$ cat src/rtl/beamformer_pkg.sv
// ============================================================================
// Module : beamformer_pkg
// Brief  : Shared beamformer constants, width helpers and sequencer states.
// Rev    : 1.0 - initial release
// ============================================================================
`default_nettype none

package beamformer_pkg;

  localparam int NUMBER_OF_BITS = 8;
  localparam int BUFFER_SIZE    = 16;
  localparam int NUM_CHANNELS   = 2;

  // Channel select stays at least one bit wide even for a single channel.
  function automatic int ch_width(input int n);
    return (n > 1) ? $clog2(n) : 1;
  endfunction

  localparam int CH_W  = ch_width(NUM_CHANNELS);
  localparam int IDX_W = $clog2(BUFFER_SIZE);

  typedef enum logic [1:0] {
    ST_IDLE   = 2'd0,
    ST_ISSUE  = 2'd1,
    ST_DRAIN  = 2'd2,
    ST_OUTPUT = 2'd3
  } state_t;

endpackage

`default_nettype wire

$ cat src/rtl/beam_delay_regfile.sv
// ============================================================================
// Module : beam_delay_regfile
// Brief  : Host-written shadow delays, frame-synchronous active copy, clamping.
// Rev    : 1.0 - initial release
// ============================================================================
`default_nettype none

module beam_delay_regfile #(
  parameter  int NUM_CHANNELS = beamformer_pkg::NUM_CHANNELS,
  parameter  int BUFFER_SIZE  = beamformer_pkg::BUFFER_SIZE,
  localparam int CH_W         = beamformer_pkg::ch_width(NUM_CHANNELS),
  localparam int IDX_W        = $clog2(BUFFER_SIZE)
) (
  input  logic                                clk,
  input  logic                                reset,
  input  logic                                i_cfg_we,
  input  logic [CH_W-1:0]                     i_cfg_chan,
  input  logic [IDX_W-1:0]                    i_cfg_delay,
  input  logic                                i_cfg_commit,
  input  logic                                i_frame_accept,
  output logic [NUM_CHANNELS-1:0][IDX_W-1:0]  o_active_nxt,
  output logic                                o_cfg_err
);
  import beamformer_pkg::*;

  logic [NUM_CHANNELS-1:0][IDX_W-1:0] r_shadow;
  logic [NUM_CHANNELS-1:0][IDX_W-1:0] r_active;
  logic [NUM_CHANNELS-1:0][IDX_W-1:0] w_shadow_nxt;
  logic [NUM_CHANNELS-1:0][IDX_W-1:0] w_active_nxt;
  logic                               r_commit_pending;
  logic                               r_cfg_err;
  logic                               w_chan_ok;
  logic                               w_clamp;
  logic [IDX_W-1:0]                   w_delay;

  always_comb begin
    w_chan_ok = int'(i_cfg_chan) < NUM_CHANNELS;
    w_clamp   = int'(i_cfg_delay) > (BUFFER_SIZE - 1);
    w_delay   = w_clamp ? IDX_W'(BUFFER_SIZE - 1) : i_cfg_delay;
    w_shadow_nxt = r_shadow;
    if (i_cfg_we && w_chan_ok)
      w_shadow_nxt[i_cfg_chan] = w_delay;
    // A same-cycle write and commit on an accepted frame both reach that frame.
    w_active_nxt = (i_frame_accept && (r_commit_pending || i_cfg_commit)) ?
                   w_shadow_nxt : r_active;
  end

  always_ff @(posedge clk) begin
    if (reset) begin
      r_shadow         <= '0;
      r_active         <= '0;
      r_commit_pending <= 1'b0;
      r_cfg_err        <= 1'b0;
    end else begin
      r_shadow         <= w_shadow_nxt;
      r_active         <= w_active_nxt;
      r_commit_pending <= i_frame_accept ? 1'b0 : (r_commit_pending | i_cfg_commit);
      r_cfg_err        <= i_cfg_we && (!w_chan_ok || w_clamp);
    end
  end

  assign o_active_nxt = w_active_nxt;
  assign o_cfg_err    = r_cfg_err;

endmodule

`default_nettype wire

$ cat src/rtl/beam_delay_sequencer.sv
// ============================================================================
// Module : beam_delay_sequencer
// Brief  : Delay-and-sum frame sequencer; BEAM_SAT_EN selects saturating output.
// Rev    : 1.0 - initial release
// ============================================================================
`default_nettype none

module beam_delay_sequencer #(
  parameter  int NUM_CHANNELS   = beamformer_pkg::NUM_CHANNELS,
  parameter  int NUMBER_OF_BITS = beamformer_pkg::NUMBER_OF_BITS,
  parameter  int BUFFER_SIZE    = beamformer_pkg::BUFFER_SIZE,
  parameter  int OUT_SHIFT      = 1,
  localparam int CH_W           = beamformer_pkg::ch_width(NUM_CHANNELS),
  localparam int IDX_W          = $clog2(BUFFER_SIZE),
  localparam int ACC_W          = NUMBER_OF_BITS + CH_W
) (
  input  logic                             clk,
  input  logic                             reset,
  input  logic                             i_frame_strobe,
  input  logic                             i_cfg_we,
  input  logic [CH_W-1:0]                  i_cfg_chan,
  input  logic [IDX_W-1:0]                 i_cfg_delay,
  input  logic                             i_cfg_commit,
  output logic                             o_rd_en,
  output logic [CH_W-1:0]                  o_rd_chan,
  output logic [IDX_W-1:0]                 o_rd_index,
  input  logic signed [NUMBER_OF_BITS-1:0] i_rd_data,
  output logic                             o_out_valid,
  input  logic                             i_out_ready,
  output logic signed [NUMBER_OF_BITS-1:0] o_out_data,
  output logic                             o_busy,
  output logic                             o_overrun,
  output logic                             o_cfg_err
);
  import beamformer_pkg::*;

  localparam logic [CH_W-1:0] c_last_chan = CH_W'(NUM_CHANNELS - 1);

  state_t                             r_state;
  logic signed [ACC_W-1:0]            r_acc;
  logic signed [ACC_W-1:0]            w_sum;
  logic [NUMBER_OF_BITS-1:0]          w_result;
  logic [NUM_CHANNELS-1:0][IDX_W-1:0] w_active_nxt;
  logic [CH_W-1:0]                    w_next_chan;
  logic                               w_frame_accept;
  logic                               r_rd_en;
  logic [CH_W-1:0]                    r_rd_chan;
  logic [IDX_W-1:0]                   r_rd_index;
  logic                               r_out_valid;
  logic [NUMBER_OF_BITS-1:0]          r_out_data;
  logic                               r_busy;
  logic                               r_overrun;

  assign w_frame_accept = i_frame_strobe && (r_state == ST_IDLE);
  assign w_next_chan    = r_rd_chan + 1'b1;
  assign w_sum          = r_acc + ACC_W'(i_rd_data);

`ifdef BEAM_SAT_EN
  localparam logic signed [ACC_W-1:0] c_sat_max = ACC_W'((2 ** (NUMBER_OF_BITS - 1)) - 1);
  localparam logic signed [ACC_W-1:0] c_sat_min = ~c_sat_max;
  logic signed [ACC_W-1:0] w_shifted;
  always_comb begin
    w_shifted = w_sum >>> OUT_SHIFT;
    if (w_shifted > c_sat_max)
      w_result = c_sat_max[NUMBER_OF_BITS-1:0];
    else if (w_shifted < c_sat_min)
      w_result = c_sat_min[NUMBER_OF_BITS-1:0];
    else
      w_result = w_shifted[NUMBER_OF_BITS-1:0];
  end
`else
  always_comb w_result = NUMBER_OF_BITS'(w_sum >>> OUT_SHIFT);
`endif

  beam_delay_regfile #(
    .NUM_CHANNELS (NUM_CHANNELS),
    .BUFFER_SIZE  (BUFFER_SIZE)
  ) u_regfile (
    .clk            (clk),
    .reset          (reset),
    .i_cfg_we       (i_cfg_we),
    .i_cfg_chan     (i_cfg_chan),
    .i_cfg_delay    (i_cfg_delay),
    .i_cfg_commit   (i_cfg_commit),
    .i_frame_accept (w_frame_accept),
    .o_active_nxt   (w_active_nxt),
    .o_cfg_err      (o_cfg_err)
  );

  always_ff @(posedge clk) begin
    if (reset) begin
      r_state     <= ST_IDLE;
      r_acc       <= '0;
      r_rd_en     <= 1'b0;
      r_rd_chan   <= '0;
      r_rd_index  <= '0;
      r_out_valid <= 1'b0;
      r_out_data  <= '0;
      r_busy      <= 1'b0;
      r_overrun   <= 1'b0;
    end else begin
      if (i_frame_strobe && (r_state != ST_IDLE))
        r_overrun <= 1'b1;
      case (r_state)
        ST_IDLE: begin
          if (i_frame_strobe) begin
            r_state    <= ST_ISSUE;
            r_acc      <= '0;
            r_rd_en    <= 1'b1;
            r_rd_chan  <= '0;
            r_rd_index <= w_active_nxt[0];
            r_busy     <= 1'b1;
          end
        end
        ST_ISSUE: begin
          // Read data trails the request by one cycle, so channel 0 has nothing to add yet.
          if (r_rd_chan != '0)
            r_acc <= w_sum;
          if (r_rd_chan == c_last_chan) begin
            r_state <= ST_DRAIN;
            r_rd_en <= 1'b0;
          end else begin
            r_rd_chan  <= w_next_chan;
            r_rd_index <= w_active_nxt[w_next_chan];
          end
        end
        ST_DRAIN: begin
          r_state     <= ST_OUTPUT;
          r_out_valid <= 1'b1;
          r_out_data  <= w_result;
        end
        ST_OUTPUT: begin
          if (i_out_ready) begin
            r_state     <= ST_IDLE;
            r_out_valid <= 1'b0;
            r_busy      <= 1'b0;
          end
        end
        default: r_state <= ST_IDLE;
      endcase
    end
  end

  assign o_rd_en     = r_rd_en;
  assign o_rd_chan   = r_rd_chan;
  assign o_rd_index  = r_rd_index;
  assign o_out_valid = r_out_valid;
  assign o_out_data  = r_out_data;
  assign o_busy      = r_busy;
  assign o_overrun   = r_overrun;

endmodule

`default_nettype wire

$ cat config.mk
export PLATFORM = ihp-sg13g2
export DESIGN_NAME = beam_delay_sequencer
export DESIGN_NICKNAME = d
export VERILOG_FILES = /design/src/rtl/beamformer_pkg.sv /design/src/rtl/beam_delay_regfile.sv /design/src/rtl/beam_delay_sequencer.sv
export SDC_FILE = /design/constraint.sdc
export NUM_CORES = 1
export LEC_CHECK = 0
export BUFFER_PORTS_ARGS = -buffer_cell sg13g2_buf_2
export CORE_MARGIN = 20
export CORE_UTILIZATION = 55
export CTS_CLUSTER_SIZE = 4
export DETAILED_ROUTE_END_ITERATION = 7
export GPL_ROUTABILITY_DRIVEN = 0
export PLACE_DENSITY = 0.76
export SYNTH_ARGS = -nofsm -noshare
export SYNTH_HDL_FRONTEND = slang
export SYNTH_SLANG_ARGS = --single-unit
$ cat constraint.sdc
create_clock -name clk -period 1.9 [get_ports clk]
set_input_delay 0 -clock clk [delete_from_list [all_inputs] [get_ports clk]]
set_output_delay 0 -clock clk [all_outputs]
set_load 0.05 [all_outputs]
==> results.sh, run 1 <==
export IMPL_drv_fanout=0
export IMPL_synth_cells=316
export IMPL_area_growth_pct=16.5
export IMPL_holdPathEnd="u_regfile.r_commit_pending"
export IMPL_nNetsFinal=427
export IMPL_yosysMostFrequentCell="dfrbpq_1"
export IMPL_synth_top_area_share_pct=46.0
export IMPL_power_w=0.00200
export IMPL_rr_startpoint="r_acc[0]"
export IMPL_htreeDepth=3
export IMPL_worstMarginPinSlew_ps=504
export IMPL_dieWidth_um=133
export IMPL_yosysTopAreaCell="dfrbpq_1"
export IMPL_p_per_area_mw_per_mm2=358
export IMPL_synth_simple_area_share_pct=31.2
export IMPL_crit_path_max_fanout=8
export IMPL_via_per_inst=5.83
export IMPL_grt_pass1_wl_mm=14.1
export IMPL_cts_root_buf="buf_4"
export IMPL_holdCritStartpoint="i_cfg_commit"
export IMPL_syn_area_mm2=0.00479
export IMPL_setup_tns_ps=0
export IMPL_maxCapViolations=0
export IMPL_num_io_pins=37
export IMPL_synth_flop_cell="dfrbpq_1"
export IMPL_antenna_found_initial=0
export IMPL_grt_max_degree=9
export IMPL_maxClockFrequency_mhz=589
export IMPL_start_util_pct=59.2
export IMPL_grt_pass1_vias=2402
export IMPL_wl_per_cell_um=21.2
export IMPL_path_class="register to register"
export IMPL_postLayoutCellArea_mm2=0.00558
export IMPL_critical_path_arrival_ps=1810
export IMPL_rows=23
export IMPL_clk_latency_ps=230
export IMPL_num_antenna_cells=0
export IMPL_drt_iter0_markers=162
export IMPL_synthMuxAreaShare_pct=3.79
export IMPL_nWellTaps=0
export IMPL_hold_viol=0
export IMPL_startpoint_type="register"
export IMPL_p_leak_nw=179
export IMPL_portBuffers=35
export IMPL_yosys_warnings=1
export IMPL_synth_comb_area_leader="simple AND/OR/NAND/NOR gates"
export IMPL_cts_buffers=9
export IMPL_cp_data_required_time_ps=2010
export IMPL_grt_use_total_pct=6.94
export IMPL_timing_final_crit_share_pct=89.3
export IMPL_layout_drive_gt1_share_pct=11.0
export IMPL_synth_compound_area_share_pct=13.0
export IMPL_globalRouteOverflowTotal=0
export IMPL_floorplan_die_height_um=133
export IMPL_clk_pin_slew_ps=50
export IMPL_r2r_cells=7
export IMPL_routed_wl_mm=8.66
export IMPL_synthXorXnorAreaFrac_pct=1.51
export IMPL_cts_tree="done"
export IMPL_post_cts_resized=0
export IMPL_seq_area_frac_synth_pct=46.0
export IMPL_synthTopCellsByCount="dfrbpq_1 (45), nor2_1 (30), nor3_1 (30)"
export IMPL_relSlewSlack_pct=79.9
export IMPL_hp_class="primary input to register"
export IMPL_avgSynthCellArea_um2=15.2
export IMPL_drc=0
export IMPL_r2r_end="o_out_data[5]"
export IMPL_fin_crit_ps=1700
export IMPL_yosysUniqueCellTypes=31
export IMPL_holdPathStages=3
export IMPL_ant_nets=0
export IMPL_endpoint_kind="register"
export IMPL_outcome="complete, no violations"
export IMPL_yosys_top_cells_area="dfrbpq_1 (46%), nor3_1 (5.7%), a21oi_1 (4.9%)"
export IMPL_fin_skew_ps=7.44
export IMPL_rrSetupSlack_ps=200
export IMPL_ys_seq_elements=45
export IMPL_dieArea_mm2=0.0178
export IMPL_ir_drop_mv=4.67
export IMPL_dr_pass1_iters=5
export IMPL_setup_viol=0
export IMPL_final_util_pct=69.0
export IMPL_postPlaceCellArea_mm2=0.00541
export IMPL_core_area_mm2=0.00810
export IMPL_clockBufferDepth=2
export IMPL_clkSinkCount=45
export IMPL_vias=2384
export IMPL_dpl_hpwl_mm=6.77
export IMPL_nFillCells=414
export IMPL_rsz0062_at_grt="no"
export IMPL_slew_viol_final=0
[kinds of logic (layout without fill, tap and decap cells)]
family | Yosys count | count (layout)
AND/OR/NAND/NOR | 164 | 164
AO/OA/AOI/OAI | 64 | 64
XOR/XNOR | 5 | 5
other | 2 | 46
multiplexers | 10 | 10
buffers and inverters | 26 | 75
flip-flops | 45 | 45
[routing by layer]
layer,global-route usage (%),wire length [µm],part of all wire (%)
Metal5,0,3,0.035
Metal4,0.134,259,3.0
Metal3,11.8,4100,47
Metal2,16.3,4300,50
[cell usage in the layout (no fill, tap or decap), types with 11 or more instances in the layout]
cell type / n
a21oi_1: 26
buf_1: 18
buf_2: 35
dfrbpq_1: 45
inv_1: 11
nand2_1: 29
nand3_1: 17
nor2_1: 30
nor3_1: 30
o21ai_1: 24
tiehi: 45
[through the flow]
step / hold slack [ps] / setup slack, ps / instances
floorplan: 116 / 548 / 360
global placement: 207 / 304 / 395
detailed placement: 216 / 220 / 395
CTS: 18.5 / 200 / 409
global route: 36.0 / 67.3 / 409
finish: 26.3 / 203 / 409
[worst max path at each step]
| stage | startpoint | endpoint | slack (ps) | cells after the start |
|---|---|---|---|---|
| final | r_acc[0] | o_out_data[5] | 200 | 7 |
| after global placement | r_acc[0] | o_out_data[5] | 300 | 7 |
| after floorplan | r_acc[0] | o_out_data[4] | 550 | 7 |
| after CTS | r_acc[0] | o_out_data[5] | 200 | 7 |
| after detailed placement | r_acc[0] | o_out_data[5] | 220 | 7 |
| after global routing | r_acc[0] | o_out_data[5] | 70 | 7 |
[layout make-up]
| class | count | area, µm² | share of cell area [%] |
|---|---|---|---|
| clock buffer | 9 | 131 | 2.34 |
| sequential | 45 | 2200 | 39.5 |
| timing repair buffer | 55 | 481 | 8.61 |
| multi-input combinational | 243 | 2380 | 42.5 |
| tie | 46 | 334 | 5.98 |
| inverter | 8 | 43.5 | 0.780 |
| clock inverter | 3 | 16.3 | 0.292 |
[power breakdown]
group          internal, W  total [W]  switching [W]
registers          0.00134    0.00136      0.0000180
clock network     0.000179   0.000393       0.000214
logic            0.0000855   0.000247       0.000162
total              0.00161    0.00200       0.000394
[sequential cells by signal, summed over array words and instances, names as in the netlist]
signal / count
o_overrun: 1
r_acc: 9
r_state: 2
o_busy: 1
o_rd_chan: 1
o_out_data: 8
u_regfile.r_active: 8
u_regfile.r_commit_pending: 1
o_rd_index: 4
o_rd_en: 1
o_out_valid: 1
u_regfile.r_shadow: 8
[critical path: stages, from the launching register on]
cell and delay [ps]:
dfrbpq_1 250, a21o_1 160, a221oi_1 450, buf_1 210, or4_1 120, nand4_1 140, nor4_1 180, nor3_1 70
[what timing repair did]
| item | in CTS | in global routing |
|---|---|---|
| setup buffers | 0 | 0 |
| hold buffers | 2 | 0 |
| endpoints found under the hold margin | 2 | 0 |
(Power assumes the default switching activity.)
==> inputs of run 2 (changes only) <==
--- a/config.mk
+++ b/config.mk
@@ -5,13 +5,14 @@
 export SDC_FILE = /design/constraint.sdc
 export NUM_CORES = 1
 export LEC_CHECK = 0
+export ABC_AREA = 1
 export BUFFER_PORTS_ARGS = -buffer_cell sg13g2_buf_2
 export CORE_MARGIN = 20
 export CORE_UTILIZATION = 55
 export CTS_CLUSTER_SIZE = 4
 export DETAILED_ROUTE_END_ITERATION = 7
 export GPL_ROUTABILITY_DRIVEN = 0
-export PLACE_DENSITY = 0.76
+export PLACE_DENSITY = 0.78
 export SYNTH_ARGS = -nofsm -noshare
 export SYNTH_HDL_FRONTEND = slang
 export SYNTH_SLANG_ARGS = --single-unit
==> results.sh, run 2 <==
export IMPL_grt_pass1_vias=1908
export IMPL_cts_root_buf="buf_4"
export IMPL_synth_comb_area_leader="simple AND/OR/NAND/NOR gates"
export IMPL_path_delay_family="simple AND/OR/NAND/NOR gates"
export IMPL_num_io_pins=37
export IMPL_maxClockFrequency_mhz=706
export IMPL_synthXorXnorAreaFrac_pct=4.31
export IMPL_hp_class="primary input to register"
export IMPL_clkSinkCount=45
export IMPL_hold_viol=0
export IMPL_ir_drop_mv=3.99
export IMPL_seq_area_frac_synth_pct=54.5
export IMPL_grt_max_degree=9
export IMPL_layout_drive_gt1_share_pct=17.3
export IMPL_largest_reg_flops=9
export IMPL_r2r_end="r_acc[8]"
export IMPL_critical_path_arrival_ps=1510
export IMPL_via_per_inst=5.07
export IMPL_antenna_found_initial=0
export IMPL_nNetsFinal=376
export IMPL_p_leak_nw=135
export IMPL_avgSynthCellArea_um2=15.7
export IMPL_dr_pass1_iters=4
export IMPL_cts_tree="done"
export IMPL_holdPathEnd="r_state[1]"
export IMPL_worstMarginPinSlew_ps=301
export IMPL_floorplan_die_height_um=126
export IMPL_area_growth_pct=21.7
export IMPL_synth_flop_cell="dfrbpq_1"
export IMPL_dieWidth_um=126
export IMPL_grt_use_total_pct=6.13
export IMPL_maxCapViolations=0
export IMPL_ant_nets=0
export IMPL_dieArea_mm2=0.0158
export IMPL_p_per_area_mw_per_mm2=414
export IMPL_synthMuxAreaShare_pct=0.897
export IMPL_dpl_hpwl_mm=5.28
export IMPL_endpoint_kind="register"
export IMPL_cts_buffers=9
export IMPL_drt_iter0_markers=67
export IMPL_core_area_mm2=0.00678
export IMPL_globalRouteOverflowTotal=0
export IMPL_fin_crit_ps=1420
export IMPL_setup_tns_ps=0
export IMPL_yosys_warnings=1
export IMPL_critPathSlowestCell="dlygate4sd3_1"
export IMPL_drv_fanout=0
export IMPL_clk_pin_slew_ps=40
export IMPL_r2r_cells=18
export IMPL_yosysUniqueCellTypes=27
export IMPL_rr_startpoint="r_acc[1]"
export IMPL_rrSetupSlack_ps=500
export IMPL_yosysMostFrequentCell="dfrbpq_1"
export IMPL_holdCritStartpoint="i_out_ready"
export IMPL_crit_top_cell="nand2_2"
export IMPL_ys_seq_elements=45
export IMPL_synthTopCellsByCount="dfrbpq_1 (45), nand2_1 (42), a21oi_1 (30)"
export IMPL_final_cell_mix="dfrbpq_1 (45), tiehi (45), nand2_1 (42)"
export IMPL_rows=21
export IMPL_drc=0
export IMPL_num_antenna_cells=0
export IMPL_worstPathCellList="dlygate4sd3_1, buf_2, nand2_2, o21ai_1, nand2_1, nand2_2, nand2_2, nand2_2, nand2_2, nand2_2, nand2_2, nand2_2, nand2_2, nand2_2, nand2_2, nand2_1, nand3_1, nand2_2, nand2_2, a21oi_2"
export IMPL_outcome="complete, no violations"
export IMPL_routed_wl_mm=6.62
export IMPL_nFillCells=341
export IMPL_cp_slowest_stage_delay_ps=350
export IMPL_startpoint_type="primary input"
export IMPL_grt_pass1_wl_mm=10.8
export IMPL_synth_cells=258
export IMPL_crit_path_max_fanout=3
export IMPL_rsz0062_at_grt="no"
export IMPL_syn_area_mm2=0.00405
export IMPL_synth_simple_area_share_pct=20.9
export IMPL_timing_final_crit_share_pct=74.6
export IMPL_synth_compound_area_share_pct=13.9
export IMPL_yosysTopAreaCell="dfrbpq_1"
export IMPL_vias=1814
export IMPL_start_util_pct=59.7
export IMPL_htreeDepth=3
export IMPL_clockBufferDepth=2
export IMPL_nWellTaps=0
export IMPL_portBuffers=35
export IMPL_holdPathStages=4
export IMPL_clk_latency_ps=220
export IMPL_power_w=0.00204
export IMPL_critPathLaunch="i_rd_data[0]"
export IMPL_setup_viol=0
export IMPL_path_class="primary input to register"
export IMPL_postCtsSetupBuffers=0
export IMPL_yosys_top_cells_area="dfrbpq_1 (54%), nand2_1 (7.5%), a21oi_1 (6.7%)"
export IMPL_fin_skew_ps=4.50
export IMPL_cp_buffers_inverters=2
export IMPL_regMostFlops="r_acc"
export IMPL_relSlewSlack_pct=88.0
export IMPL_synth_top_area_share_pct=54.5
export IMPL_slew_viol_final=0
export IMPL_wl_per_cell_um=18.5
export IMPL_cp_data_required_time_ps=2000
==> run 2: area by class of cell <==
cell class	instances	area, µm²	share of cell area, %
flip-flops and latches	45	2200	44.8
multi-input cells	177	1620	32.9
tie cells	46	334	6.78
clock inverters	3	16.3	0.332
repair buffers	52	479	9.73
clock buffers	9	131	2.65
inverters	26	142	2.87
==> run 2: how the worst max path moves through the flow <==
| stage | end | slack, ps | cells past startpoint |
|---|---|---|---|
| finish | r_acc[8] | 480 | 20 |
| global route | r_acc[8] | 380 | 18 |
| CTS | r_acc[8] | 500 | 18 |
| detailed placement | r_acc[8] | 540 | 18 |
| global placement | r_acc[8] | 580 | 18 |
| floorplan | r_acc[8] | 650 | 18 |
==> run 2: logic make-up after synthesis <==
kind of cell	Yosys count
AO/OA/AOI/OAI	59
XOR/XNOR	12
buffers and inverters	34
flip-flops	45
multiplexers	2
other	2
AND/OR/NAND/NOR	104
==> run 2: metal layers <==
layer	wire (µm)	track usage [%]
Metal5	0	0
Metal4	138	0
Metal3	2910	9.84
Metal2	3570	15.4
==> run 2: stage by stage <==
| stage | utilization [%] | worst slack [ps] | hold slack, ps | cells | instance area [µm²] |
|---|---|---|---|---|---|
| 2_1_floorplan | - | 646 | 64.4 | 302 | 4370 |
| 3_3_place_gp | 69.5 | 579 | 167 | 342 | 4710 |
| 3_5_place_dp | 69.5 | 537 | 170 | 342 | 4710 |
| 4_1_cts | 72.6 | 496 | 5.81 | 358 | 4920 |
| 5_1_grt | 72.6 | 385 | 10.2 | 358 | 4920 |
| 6_report | 72.6 | 483 | 18.7 | 358 | 4920 |
==> run 2: timing repair <==
action / in CTS / in global routing
gates resized for setup: 0 / 0
hold buffers: 4 / 0
endpoints found under the hold margin: 4 / 0
==> run 2: power breakdown <==
group          internal (W)  switching [W]
clock network      0.000179       0.000199
registers           0.00137      0.0000234
logic             0.0000893       0.000182
total               0.00163       0.000404
==> run 2: worst min-delay path, cell delays in order <==
cell and delay (ps):
buf_2 50, inv_1 40, nand3_1 50, a21oi_1 60
